$ cat config.mk
export PLATFORM = ihp-sg13g2
export DESIGN_NAME = opb_register_bank_ppc2simulink
export DESIGN_NICKNAME = d
export VERILOG_FILES = /design/src/rtl/opb_reg_pkg.sv /design/src/rtl/opb_register_bank_ppc2simulink_word.sv /design/src/rtl/opb_register_bank_ppc2simulink.sv
export SDC_FILE = /design/constraint.sdc
export NUM_CORES = 1
export LEC_CHECK = 0
export BUFFER_PORTS_ARGS = -buffer_cell sg13g2_buf_2
export CAP_MARGIN = 20
export CORE_MARGIN = 24
export CORE_UTILIZATION = 25
export DETAILED_ROUTE_END_ITERATION = 8
export PLACE_DENSITY = 0.43
export SLEW_MARGIN = 40
export SYNTH_ARGS = -nofsm -noshare
export SYNTH_HDL_FRONTEND = slang
export SYNTH_HIERARCHICAL = 1
export SYNTH_SLANG_ARGS = --single-unit
$ cat constraint.sdc
create_clock -name OPB_Clk -period 1.9 [get_ports OPB_Clk]
set_input_delay 0.285 -clock OPB_Clk [delete_from_list [all_inputs] [get_ports OPB_Clk]]
set_output_delay 0.285 -clock OPB_Clk [all_outputs]
set_load 0.02 [all_outputs]
$ cat src/rtl/opb_reg_pkg.sv
// Shared definitions for the OPB register bank: bus widths, FSM states and
// the byte-enable merge / OPB bit-order helpers.
package opb_reg_pkg;

    localparam int OPB_AW = 32;
    localparam int OPB_DW = 32;

    typedef enum logic [1:0] {
        IDLE = 2'd0,
        ACK  = 2'd1,
        HOLD = 2'd2
    } opb_state_t;

    // be[b] qualifies little-endian byte b (bits 8b+7..8b)
    function automatic logic [31:0] be_merge(input logic [31:0] old_w,
                                             input logic [31:0] new_w,
                                             input logic [3:0]  be);
        logic [31:0] r;
        for (int b = 0; b < 4; b++) begin
            r[8*b +: 8] = be[b] ? new_w[8*b +: 8] : old_w[8*b +: 8];
        end
        return r;
    endfunction

    // OPB numbers bit 0 as the MSB; user logic sees bit 31 as the MSB
    function automatic logic [31:0] opb_to_le(input logic [0:31] d);
        logic [31:0] r;
        for (int i = 0; i < 32; i++) begin
            r[31-i] = d[i];
        end
        return r;
    endfunction

    function automatic logic [0:31] le_to_opb(input logic [31:0] d);
        logic [0:31] r;
        for (int i = 0; i < 32; i++) begin
            r[i] = d[31-i];
        end
        return r;
    endfunction

endpackage

$ cat src/rtl/opb_register_bank_ppc2simulink_word.sv
// One 32-bit register with byte-enable write and an optional one-cycle
// update pulse (always on write, or only when the stored value changes).
module opb_reg_word
    import opb_reg_pkg::*;
#(
    parameter logic [31:0] P_RESET_VAL    = 32'h0000_0000,
    parameter int          P_HAS_PULSE    = 1,
    parameter int          P_PULSE_ALWAYS = 1
) (
    input  logic        i_clk,
    input  logic        i_srst,
    input  logic        i_we,
    input  logic [3:0]  i_be,
    input  logic [31:0] i_wdata,
    output logic [31:0] o_word,
    output logic        o_update
);

    logic [31:0] r_word;
    logic        r_upd;
    logic [31:0] w_next;

    assign w_next = be_merge(r_word, i_wdata, i_be);

    always_ff @(posedge i_clk) begin
        if (i_srst) begin
            r_word <= P_RESET_VAL;
            r_upd  <= 1'b0;
        end else begin
            r_upd <= (P_HAS_PULSE != 0) && i_we &&
                     ((P_PULSE_ALWAYS != 0) || (w_next != r_word));
            if (i_we) begin
                r_word <= w_next;
            end
        end
    end

    assign o_word   = r_word;
    assign o_update = r_upd;

endmodule

$ cat src/rtl/opb_register_bank_ppc2simulink.sv
// OPB slave exposing C_NUM_REGS software-writable registers to fabric,
// with readback, update strobes and optional shadow/commit staging.
module opb_register_bank_ppc2simulink
    import opb_reg_pkg::*;
#(
    parameter logic [31:0] C_BASEADDR   = 32'h0000_0000,
    parameter logic [31:0] C_HIGHADDR   = 32'h0000_00FF,
    parameter int          C_OPB_AWIDTH = OPB_AW,
    parameter int          C_OPB_DWIDTH = OPB_DW,
    parameter int          C_NUM_REGS   = 4,
    parameter int          C_SHADOW     = 0,
    parameter logic [31:0] C_RESET_VAL  = 32'h0000_0000,
    parameter string       C_FAMILY     = "virtex5"
) (
    input  logic                      OPB_Clk,
    input  logic                      OPB_Rst,
    input  logic [0:C_OPB_AWIDTH-1]   OPB_ABus,
    input  logic [0:3]                OPB_BE,
    input  logic [0:C_OPB_DWIDTH-1]   OPB_DBus,
    input  logic                      OPB_RNW,
    input  logic                      OPB_select,
    input  logic                      OPB_seqAddr,
    output logic [0:31]               Sl_DBus,
    output logic                      Sl_errAck,
    output logic                      Sl_retry,
    output logic                      Sl_toutSup,
    output logic                      Sl_xferAck,
    output logic [32*C_NUM_REGS-1:0]  user_data_out,
    output logic [C_NUM_REGS-1:0]     user_update
);

    opb_state_t  r_state;
    logic        r_ack;
    logic [31:0] r_dbus;
    logic [29:0] r_off;
    logic        r_rnw;

    logic        w_hit;
    logic [29:0] w_off;
    logic [31:0] w_rdata;
    logic [31:0] w_wdata;
    logic [3:0]  w_be;
    logic        w_wr;
    logic        w_commit;

    logic [31:0] w_live   [C_NUM_REGS];
    logic [31:0] w_shadow [C_NUM_REGS];
    logic [C_NUM_REGS-1:0] w_live_upd;
    logic [C_NUM_REGS-1:0] w_shadow_upd;

    assign w_hit = OPB_select && (OPB_ABus >= C_BASEADDR) && (OPB_ABus <= C_HIGHADDR);
    assign w_off = 30'((OPB_ABus - C_BASEADDR) >> 2);

    // w_shadow mirrors the live word when staging is disabled
    always_comb begin
        w_rdata = '0;
        for (int k = 0; k < C_NUM_REGS; k++) begin
            if (w_off == 30'(k)) begin
                w_rdata = w_shadow[k];
            end
        end
    end

    always_ff @(posedge OPB_Clk) begin
        if (OPB_Rst) begin
            r_state <= IDLE;
            r_ack   <= 1'b0;
            r_dbus  <= '0;
            r_off   <= '0;
            r_rnw   <= 1'b0;
        end else begin
            r_ack  <= 1'b0;
            r_dbus <= '0;
            case (r_state)
                IDLE: begin
                    if (w_hit) begin
                        r_state <= ACK;
                        r_ack   <= 1'b1;
                        r_off   <= w_off;
                        r_rnw   <= OPB_RNW;
                        if (OPB_RNW) begin
                            r_dbus <= w_rdata;
                        end
                    end
                end
                ACK:     r_state <= HOLD;
                HOLD:    if (!OPB_select) r_state <= IDLE;
                default: r_state <= IDLE;
            endcase
        end
    end

    // Reset suppresses an ack already scheduled for the current cycle
    assign Sl_xferAck = r_ack && !OPB_Rst;
    assign Sl_DBus    = OPB_Rst ? '0 : le_to_opb(r_dbus);
    assign Sl_errAck  = 1'b0;
    assign Sl_retry   = 1'b0;
    assign Sl_toutSup = 1'b0;

    assign w_wdata  = opb_to_le(OPB_DBus);
    assign w_be     = {OPB_BE[0], OPB_BE[1], OPB_BE[2], OPB_BE[3]};
    assign w_wr     = (r_state == ACK) && !r_rnw;
    assign w_commit = w_wr && (r_off == 30'(C_NUM_REGS)) && (C_SHADOW != 0) && w_wdata[0];

    genvar gi;
    generate
        for (gi = 0; gi < C_NUM_REGS; gi++) begin : g_reg
            if (C_SHADOW != 0) begin : g_staged
                opb_reg_word #(
                    .P_RESET_VAL   (C_RESET_VAL),
                    .P_HAS_PULSE   (0),
                    .P_PULSE_ALWAYS(0)
                ) u_shadow (
                    .i_clk   (OPB_Clk),
                    .i_srst  (OPB_Rst),
                    .i_we    (w_wr && (r_off == 30'(gi))),
                    .i_be    (w_be),
                    .i_wdata (w_wdata),
                    .o_word  (w_shadow[gi]),
                    .o_update(w_shadow_upd[gi])
                );
                opb_reg_word #(
                    .P_RESET_VAL   (C_RESET_VAL),
                    .P_HAS_PULSE   (1),
                    .P_PULSE_ALWAYS(0)
                ) u_live (
                    .i_clk   (OPB_Clk),
                    .i_srst  (OPB_Rst),
                    .i_we    (w_commit),
                    .i_be    (4'hF),
                    .i_wdata (w_shadow[gi]),
                    .o_word  (w_live[gi]),
                    .o_update(w_live_upd[gi])
                );
            end else begin : g_direct
                opb_reg_word #(
                    .P_RESET_VAL   (C_RESET_VAL),
                    .P_HAS_PULSE   (1),
                    .P_PULSE_ALWAYS(1)
                ) u_live (
                    .i_clk   (OPB_Clk),
                    .i_srst  (OPB_Rst),
                    .i_we    (w_wr && (r_off == 30'(gi))),
                    .i_be    (w_be),
                    .i_wdata (w_wdata),
                    .o_word  (w_live[gi]),
                    .o_update(w_live_upd[gi])
                );
                assign w_shadow[gi]     = w_live[gi];
                assign w_shadow_upd[gi] = 1'b0;
            end
            assign user_data_out[32*gi +: 32] = w_live[gi];
        end
    endgenerate

    // Shadow words never pulse, so this is effectively the live strobes
    assign user_update = w_live_upd | w_shadow_upd;

endmodule

==> summary.md, run 1 <==
| Metric | Value |
|---|---|
| GRT Residual Overflow | 0 |
| Buf/Inv on CP | 1 |
| 1st-pass router iterations | 4 |
| Critical Path Start Type | flip-flop |
| Root Driver | buf_16 |
| Worst endpoint required time | roughly 2.1 ns |
| FF+latch area | 9700 µm² |
| Setup Fix Bufs, Post-CTS | 0 |
| Max-fanout violation count | 1 |
| Setup violations, final | 0 |
| Horiz. Die Dim | approximately 330 µm |
| Placed instance area | 22310 µm² |
| Fin crit share | 87.04% |
| Clock slew at reported path FFs | 0.02 ns |
| CTS resizes | 0 |
| Area contributors post-synth | dfrbpq_1, nor2b_2, mux2_1 |
| Share of layout cells above drive strength 1 | 37.66% |
| Initial drt markers | 178 |
| Total Wirelength | 44.95 mm |
| Routed Antenna Nets | 0 |
| Critical path peak fanout | 8 |
| Crit path DAT | 1.83 ns |
| Final Hold Fails | 0 |
| Pleak | 3414 nW |
| CTS tree | built |
| Hold Crit Depth | 4 |
| Via Count | 6869 |
| Slew HR | between 80% and 90% |
| CP Class | reg -> reg |
| Reg2reg path depth | 7 |
| Final count of pins violating max slew | 0 |
| CP most frequent cell | nor4_1 |
| Wire per inst | 32.62 µm |
| Dominant synthesized flop cell | dfrbpq_1 |
| Max incr delay on CP | about 0.26 ns |
| Synthesized area per cell | between 20 and 25 µm² |
| Core area | 76820 µm² |
| Clock Latency Late Sink | 0.30 ns |
| Layout area overhead | 26.70% |
| Max Fclk | 604.7 MHz |
| Die height | 326.5 µm |
| CP max-delay cell | nor4_1 |
| Maximum Capacitance Violations | 0 |
| Cell taking the most area after synthesis | dfrbpq_1 |
| Total clock sinks | 198 |
| Port Buffer Count | 234 |
| Pwr Density | roughly 460 nW/µm² |
| Ports | 241 |
| Largest delay share family, worst path | simple AND/OR/NAND/NOR gates |
| Layout filler cell count | 5023 |
| Most frequent cell after synthesis | dfrbpq_1 |
| Largest net degree at the start of global routing | 17 |
| Detailed Place HPWL | about 35 mm |
| Status | complete, but fails checks |
| First-pass GRT wire length | 63.94 mm |
| Max clock buf depth | 3 |
| Antenna violations before repair | 0 |
| Sequential cell area fraction in the yosys report | 50.02% |
| Layout Nets | 1447 |
| Yosys warning count | 7 |
| Yosys reg bits | 198 |
| Critical path depth | 7 |
| Failing checks | fanout limit |
| Area of the multi-input gates | 8257 µm² |
| Max VDD drop | 9.115 mV |
| Final Skew | 0.006445 ns |
| Worst hold-check path type | in -> reg |
| Vias/cell | 4.985 |
| Starting Density | 25.24% |
| Routability cong. | roughly 0.56 |
| Worst slew pin tran | 0.2666 ns |
| CTS buffer count | just under 50 |
| Die area | 106600 µm² |
| Worst setup EP type | flip-flop |
| Unique cell type count in the Yosys netlist | 24 |
| Top cells by count, synth | dfrbpq_1, nor2b_2, mux2_1 |
| CTS H-tree lvls | 5 |
| Gr usage total | 5.538% |
| RSZ-0062 raised after global routing | no |
| Number of global-route vias before repair | 7791 |
| Post-Synthesis Cells | a little under 900 |
| Top cell type's share of synthesized area | 50.02% |
| Post-route setup TNS | 0 ns |
| CP cell instances | nor4_1, nand4_1, nor4_1, nor2b_1, buf_2, and2_2, mux2_1 |
| Synthesized cell area | approximately 19000 µm² |
| Tap cells | 0 |
| Final Cell Area | 24570 µm² |
| Hold_buf cts | 0 |
| Antenna cell count | 0 |
| Minimum clock period | roughly 1.7 ns |
| DR DRC count | 0 |
| Row count | 73 |
[sequential cells by signal, summed over array words and instances, names as in the netlist]
name                        cells
g.g_direct.u_live/o_update      4
g.g_direct.u_live/o_word      128
r_ack                           1
r_dbus                         32
r_off                          30
r_rnw                           1
r_state                         2
[area by class of cell]
type                    count  share of cell area [%]
flip-flops and latches    198                   39.48
multi-input cells         585                   33.61
repair buffers            314                   11.23
clock buffers              49                   9.047
tie cells                 201                   5.938
inverters                  25                  0.5539
clock inverters             6                  0.1329
[through the flow]
stage	std cells	power [mW]	hold slack [ns]	utilization, %	setup slack (ns)
after floorplan	1078	6.074	0.2543	-	0.5800
after global placement	1323	6.146	0.2650	29.04	0.1451
after detailed placement	1323	6.149	0.2650	29.04	0.1514
after CTS	1378	11.53	0.2099	31.98	0.1570
after global routing	1378	11.75	0.2275	31.98	0.01990
final	1378	11.42	0.2426	31.98	0.2462
[report_power, final]
part	switching (mW)	internal [mW]	total, mW
clock	1.56	3.75	5.31
sequential	0.00000000662	5.65	5.65
combinational	0.220	0.235	0.455
[worst reg2reg max path, delay by kind of cell, from the launching register on]
kind,cells,stage delay (ns)
DFF,1,0.17
and+or+nand+nor,5,1.02
muxes,1,0.21
buffers and inverters,1,0.13
[kinds of logic after synthesis]
logic type,count (synthesis),synth area share (%)
AOI/OAI and AO/OA,1,0.04679
muxes,167,18.92
other,6,0.2246
DFF,198,50.02
and+or+nand+nor,417,23.62
buffers and inverters,94,7.168
[placed cells by master, fill, tap and decap left out]
cell type | Yosys | routed
buf_2 | 7 | 252
dfrbpq_1 | 198 | 198
tiehi | 5 | 198
nor2b_2 | 196 | 196
mux2_1 | 135 | 135
nor2b_1 | 116 | 116
buf_1 | 22 | 60
buf_16 | 4 | 49
and2_1 | 33 | 33
mux4_1 | 32 | 32
inv_1 | 25 | 31
nor3_1 | 26 | 26
and2_2 | 16 | 16
nor4_1 | 12 | 12
nor2_1 | 6 | 6
nor4_2 | 3 | 3
nand3_1 | 3 | 3
tielo | 1 | 3
nand4_1 | 2 | 2
nand2_1 | 2 | 2
nand2b_1 | 1 | 1
nor3_2 | 1 | 1
a21oi_1 | 1 | 1
buf_4 | 0 | 1
buf_8 | 36 | 1
[routing by layer]
layer	wire length [µm]	global-route usage (%)	vias to the layer above
Metal1	-	-	3888
Metal4	280	0.07155	0
Metal5	0	0	-
Metal3	22300	10.10	19
Metal2	22380	12.14	2962
[final timing paths]
kind | start | end | slack [ns]
max | r_off[10] | g_reg[1].g_direct.u_live/o_word[22] | 0.25
min | OPB_ABus[16] | r_dbus[15] | 0.24
max reg2reg | r_off[10] | g_reg[1].g_direct.u_live/o_word[22] | 0.25
min reg2reg | r_off[10] | r_off[10] | 0.27
No activity file was read; power rests on OpenSTA's default activity.
==> inputs of run 2 (changes only) <==
- BUFFER_PORTS_ARGS: -buffer_cell sg13g2_buf_2 -> default
- DONT_BUFFER_PORTS: default -> 1
- PLACE_DENSITY: 0.43 -> 0.4
==> run 2 against run 1 <==
Against the previous run: the flow still finishes with violations (fanout limit); sequential share of layout area up 4.6 points; final cell count is 21% lower; first-iteration DRC count grew 7.9%; worst setup slack got worse by 0.016 ns; clock skew rose by 0.0023 ns.
==> summary.md, run 2 (synthesized netlist as in run 1, its figures left out) <==
| Metric | Value |
|---|---|
| Status | complete, but fails checks |
| Ports | 241 (unchanged) |
| Die area | 106600 µm² (unchanged) |
| Number of global-route vias before repair | 6608 (-15%) |
| Port Buffer Count | 0 (-100%) |
| Max VDD drop | 7.814 mV (-14%) |
| Maximum Capacitance Violations | 0 (unchanged) |
| FF+latch area | 9700 µm² (unchanged) |
| Minimum clock period | 1.670 ns (+0.01646 ns) |
| Share of layout cells above drive strength 1 | 25.11% (-13 points) |
| Layout area overhead | 13.60% |
| Final Skew | 0.008714 ns (+0.002270 ns) |
| Total Wirelength | 43.03 mm (-4.3%) |
| Crit path DAT | 1.85 ns (+0.02 ns) |
| Worst slew pin tran | 0.9031 ns (+0.6365 ns) |
| Row count | 73 (unchanged) |
| DR DRC count | 0 (unchanged) |
| Post-route setup TNS | 0 ns (unchanged) |
| Max incr delay on CP | 0.25 ns (about the same) |
| Max reg flops | 128 (unchanged) |
| Pleak | 3558 nW (+4.2%) |
| Routed Antenna Nets | 0 (unchanged) |
| RSZ-0062 raised after global routing | no |
| Total clock sinks | 198 (unchanged) |
| Antenna violations before repair | 0 (unchanged) |
| CP max-delay cell | and2_2 |
| Seq pwr share | 50.0% (+0.5 points) |
| CTS buffer count | 49 (unchanged) |
| Routability cong. | 0.5516 (-1.4%) |
| Worst hold-check path type | in -> reg |
| GRT Residual Overflow | 0 (unchanged) |
| Fin cells | 1087 (-21%) |
| Horiz. Die Dim | 326.5 µm (unchanged) |
| Vias/cell | 5.531 (+11%) |
| Worst setup EP type | flip-flop |
| CP Class | reg -> reg |
| Fin crit share | 87.91% (+0.87 points) |
| Tap cells | 0 (unchanged) |
| Via Count | 6012 (-12%) |
| Gate power share | 2.9% (-1.1 points) |
| Final Hold Fails | 0 (unchanged) |
| Pwr Density | 512.8 nW/µm² (+10%) |
| Final Cell Area | 22030 µm² (-10%) |
| Slew HR | 63.98% (-25 points) |
| CTS H-tree lvls | 5 (unchanged) |
| CP most frequent cell | nor4_1 |
| Sw Share | 15.12% (-0.47 points) |
| Placed instance area | 19720 µm² (-12%) |
| Clock Latency Late Sink | 0.30 ns (about the same) |
| Hold_buf cts | 0 (unchanged) |
| Placed cell count | 1031 (-22%) |
| Gr usage total | 5.364% (-0.17 points) |
| Core area | 76820 µm² (unchanged) |
| Metal4 wire length | 131 µm (-53%) |
| Critical path peak fanout | 8 (unchanged) |
| Commonest non-fill, non-tap cells in the layout | dfrbpq_1, tiehi, nor2b_2 |
| Cell-internal power | 9.583 mW (-0.51%) |
| Max layer used | Metal4 |
| Switching power total | 1.708 mW (-4.1%) |
| Largest net degree at the start of global routing | 335 (+318) |
| Wire per inst | 39.58 µm (+21%) |
| Max clock buf depth | 3 (unchanged) |
| Clock slew at reported path FFs | 0.02 ns (about the same) |
| First-pass GRT wire length | 60.77 mm (-5.0%) |
| CTS tree | built |
| Layout filler cell count | 5021 (-0.040%) |
| Starting Density | 25.24% (unchanged) |
| Root Driver | buf_16 |
| Wl on Metal2 | 21.99 mm (-1.7%) |
| Final count of pins violating max slew | 0 (unchanged) |
| Max-fanout violation count | 2 (+1) |
| Metal3 WL post-DR | 20.90 mm (-6.3%) |
| Layout Nets | 1156 (-20%) |
| CP cell instances | nor4_1, nand4_1, nor4_1, nor2b_1, buf_2, and2_2, mux2_1 |
| Critical Path Start Type | flip-flop |
| Antenna cell count | 0 (unchanged) |
| 1st-pass router iterations | 4 (unchanged) |
| Initial drt markers | 192 (+7.9%) |
| Max Fclk | 598.7 MHz (-0.99%) |
| Die height | 326.5 µm (unchanged) |
| Area of the multi-input gates | 8261 µm² (about the same) |
| Detailed Place HPWL | 29.75 mm (-14%) |
| Failing checks | fanout limit |
| Clock share of power | 47.0% (+0.5 points) |
| Setup Fix Bufs, Post-CTS | 0 (unchanged) |
| Worst endpoint required time | 2.08 ns (about the same) |
| Setup violations, final | 0 (unchanged) |
## run 2: area by class of cell
cell class / instances / area share, %
Sequential cell: 198 / 44.04
Multi-Input combinational cell: 585 / 37.50
Clock buffer: 49 / 10.09
Tie cell: 201 / 6.623
Timing Repair Buffer: 23 / 0.9802
Inverter: 25 / 0.6178
Clock inverter: 6 / 0.1483
## run 2: through the flow
stage	power [mW]	hold WS, ns	util (%)	worst slack (ns)
global route	11.65	0.1134	28.67	0.02477
global placement	5.936	0.2668	25.67	0.1501
finish	11.30	0.1625	28.67	0.2297
CTS	11.34	0.1239	28.61	0.1426
floorplan	6.074	0.2543	-	0.5800
detailed placement	5.937	0.2668	25.67	0.1491
## run 2: power by group through the flow
stage                     sequential [mW]  clock (mW)  combinational [mW]
after floorplan                      5.69           0               0.381
after CTS                            5.65        5.45               0.243
after global routing                 5.65        5.63               0.368
final                                5.65        5.31               0.333
after detailed placement             5.69           0               0.243
after global placement               5.69           0               0.242
## run 2: worst paths after layout
kind             start                             endpoint  cells past startpoint  slack (ns)
max          r_off[10]  g_reg[1].g_direct.u_live/o_word[13]                      7        0.23
min            OPB_Rst                                r_rnw                      2        0.16
max reg2reg  r_off[10]  g_reg[1].g_direct.u_live/o_word[13]                      7        0.23
min reg2reg  r_off[27]                            r_off[27]                      2        0.27
## run 2: routing by layer
layer | up-vias | track usage (%)
Metal1 | 3312 | -
Metal2 | 2692 | 12.29
Metal3 | 8 | 9.417
Metal4 | 0 | 0
Metal5 | - | 0
## run 2: critical path, delay by kind of cell, from the launching register on
family | cells | cell delay [ns]
multiplexers | 1 | 0.20
flip-flops | 1 | 0.17
buffers and inverters | 1 | 0.14
AND/OR/NAND/NOR | 5 | 1.03
## run 2: repair_timing
action,CTS,global route
endpoints found under the hold margin,0,0
endpoints found under the setup margin,0,9
resized for setup,0,2
==> inputs of run 3 (changes only) <==
==> constraint.sdc (replaced) <==
create_clock -name OPB_Clk -period 1.9 [get_ports OPB_Clk]
set_input_delay 0 -clock OPB_Clk [delete_from_list [all_inputs] [get_ports OPB_Clk]]
set_output_delay 0 -clock OPB_Clk [all_outputs]
set_load 0.02 [all_outputs]
==> run 3 against run 2 <==
Against the previous run: the flow finishes with violations (hold timing, fanout limit); fmax shrank 7.6%; total power grew 0.19%; critical path depth is the same; highest routed layer unchanged.
==> summary.md, run 3 (synthesized netlist as in run 1, its figures left out) <==
| Metric | Value |
|---|---|
| Worst hold-check path type | in -> reg |
| Tap cells | 0 (unchanged) |
| Maximum Capacitance Violations | 0 (unchanged) |
| Die area | 106600 µm² (unchanged) |
| Share of layout cells above drive strength 1 | 23.94% (-1.2 points) |
| Minimum clock period | 1.809 ns (+0.1383 ns) |
| Reg2reg path depth | 7 (unchanged) |
| CP Class | in -> reg |
| Start point of the worst hold path | OPB_Rst |
| CTS H-tree lvls | 5 (unchanged) |
| CP cell instances | dlygate4sd3_1, nor4_2, dlygate4sd3_1, nand3_1, dlygate4sd3_1, nor4_1, dlygate4sd3_1 |
| Wire per inst | 39.81 µm (+0.58%) |
| Antenna cell count | 0 (unchanged) |
| Detailed Place HPWL | 29.84 mm (+0.32%) |
| 1st-pass router iterations | 4 (unchanged) |
| Metal3 WL post-DR | 22.30 mm (+6.7%) |
| Setup violations, final | 0 (unchanged) |
| Max Fclk | 552.9 MHz (-7.6%) |
| Max VDD drop | 4.915 mV (-37%) |
| Worst slew pin tran | 0.7383 ns (-0.1648 ns) |
| RSZ-0062 raised after global routing | no |
| Via Count | 6214 (+3.4%) |
| Fin crit share | 95.19% (+7.3 points) |
| Routed Antenna Nets | 0 (unchanged) |
| Pwr Density | 494.5 nW/µm² (-3.6%) |
| Total Wirelength | 45.23 mm (+5.1%) |
| CTS buffer count | 49 (unchanged) |
| Crit path DAT | 1.99 ns (+0.14 ns) |
| First-pass GRT wire length | 62.78 mm (+3.3%) |
| Clock Latency Late Sink | 0.30 ns (about the same) |
| Switching power total | 1.677 mW (-1.8%) |
| Routability cong. | 0.5554 (+0.69%) |
| CP most frequent cell | dlygate4sd3_1 |
| Starting Density | 25.24% (unchanged) |
| Worst setup EP type | flip-flop |
| Layout Nets | 1205 (+4.2%) |
| CP max-delay cell | dlygate4sd3_1 |
| Vias/cell | 5.470 (-1.1%) |
| Max reg flops | 128 (unchanged) |
| Pleak | 3516 nW (-1.2%) |
| Metal4 wire length | 119 µm (-9.2%) |
| Failing checks | hold timing, fanout limit |
| Slew HR | 70.55% (+6.6 points) |
| Core area | 76820 µm² (unchanged) |
| Critical Path Start Type | primary input |
| R2R Setup Slk | 0.17 ns (-0.06 ns) |
| Worst endpoint required time | 2.08 ns (about the same) |
| Critical path peak fanout | 3 (-5) |
| Total clock sinks | 198 (unchanged) |
| Hold Crit Depth | 2 (unchanged) |
| Clock slew at reported path FFs | 0.02 ns (about the same) |
| Horiz. Die Dim | 326.5 µm (unchanged) |
| Max clock buf depth | 3 (unchanged) |
| Layout area overhead | 18.02% |
| GRT Residual Overflow | 0 (unchanged) |
| Final Skew | 0.007533 ns (-0.001182 ns) |
| Critical R2R Capture | g_reg[0].g_direct.u_live/o_word[30] |
| Final count of pins violating max slew | 0 (unchanged) |
| DR DRC count | 0 (unchanged) |
| Commonest non-fill, non-tap cells in the layout | dfrbpq_1, tiehi, nor2b_2 |
| Setup Fix Bufs, Post-CTS | 0 (unchanged) |
| Seq pwr share | 49.9% (about the same) |
| Post-route setup TNS | 0 ns (unchanged) |
| CTS tree | built |
| Wl on Metal2 | 22.80 mm (+3.7%) |
| Gate power share | 3.2% (+0.3 points) |
| Reg-to-Reg Start | r_off[21] |
| Die height | 326.5 µm (unchanged) |
| Cell-internal power | 9.635 mW (+0.55%) |
| Number of global-route vias before repair | 6798 (+2.9%) |
| Clock share of power | 46.8% (-0.2 points) |
| Antenna violations before repair | 0 (unchanged) |
| Root Driver | buf_16 |
| Gr usage total | 5.553% (+0.19 points) |
| Sw Share | 14.82% (-0.30 points) |
| Hold path endpoint | g_reg[0].g_direct.u_live/o_word[24] |
| Max incr delay on CP | 0.44 ns (+0.19 ns) |
| Initial drt markers | 228 (+19%) |
| Final Hold Fails | 44 (+44) |
| Largest net degree at the start of global routing | 335 (unchanged) |
| Status | complete, but fails checks |
| Max-fanout violation count | 1 (-1) |
| Ports | 241 (unchanged) |
| Port Buffer Count | 0 (unchanged) |
| Fin Hold WS | -0.1054 ns (-0.2678 ns) |
| Row count | 73 (unchanged) |
run 3: cell types whose count changed in the layout (fill, tap and decap cells not counted), sizes merged:
cell and change:
dlygate4sd3 +56, buf -7
run 3: critical path: cells and delay by family:
kind / cells / cell delay (ns)
buffers and inverters: 4 / 1.61
AND/OR/NAND/NOR: 3 / 0.38
run 3: what timing repair did:
item                                   CTS  global route
hold buffers                            52             4
endpoints found under the hold margin  160             6
gates resized for setup                  0             2
setup endpoints to repair                0             8
run 3: per-stage QoR:
| stage | power [mW] | instance area, µm² | setup WS [ns] | utilization, % | instances |
|---|---|---|---|---|---|
| floorplan | 6.074 | 20810 | 0.5800 | - | 1078 |
| global route | 11.65 | 22890 | 0.004954 | 29.79 | 1136 |
| finish | 11.32 | 22890 | 0.09141 | 29.79 | 1136 |
| global placement | 5.936 | 19680 | 0.1319 | 25.62 | 1021 |
| detailed placement | 5.942 | 19680 | 0.1031 | 25.62 | 1021 |
| CTS | 11.43 | 22790 | 0.07729 | 29.66 | 1128 |
run 3: how the worst max path moves through the flow:
| stage | cells after the start | startpoint | endpoint |
|---|---|---|---|
| 2_1_floorplan | 7 | r_off[10] | g_reg[0].g_direct.u_live/o_word[0] |
| 3_3_place_gp | 7 | r_off[5] | g_reg[0].g_direct.u_live/o_word[26] |
| 3_5_place_dp | 7 | r_off[11] | g_reg[0].g_direct.u_live/o_word[25] |
| 4_1_cts | 4 | OPB_ABus[28] | r_dbus[8] |
| 5_1_grt | 7 | r_off[21] | g_reg[0].g_direct.u_live/o_word[26] |
| 6_report | 7 | OPB_ABus[8] | r_dbus[15] |
run 3: layer usage:
metal | track usage, % | share of wire, % | vias to the layer above
Metal2 | 12.54 | 50 | 2785
Metal3 | 9.893 | 49 | 15
Metal4 | 0 | 0.26 | 0
Metal5 | 0 | 0 | -
Metal1 | - | - | 3414
run 3: power by group through the flow:
stage / Sequential [mW] / Combinational, mW / Clock, mW
final: 5.65 / 0.366 / 5.30
after global routing: 5.65 / 0.403 / 5.60
after CTS: 5.65 / 0.366 / 5.42
after detailed placement: 5.69 / 0.248 / 0
after global placement: 5.69 / 0.243 / 0
after floorplan: 5.69 / 0.381 / 0
run 3: layout make-up:
type                    instances  area (µm²)
fillers                      4995       53940
flip-flops and latches        198        9700
multi-input cells             585        8257
clock buffers                  49        2223
tie cells                     201        1459
repair buffers                 72        1078
inverters                      25       136.1
clock inverters                 6       32.66
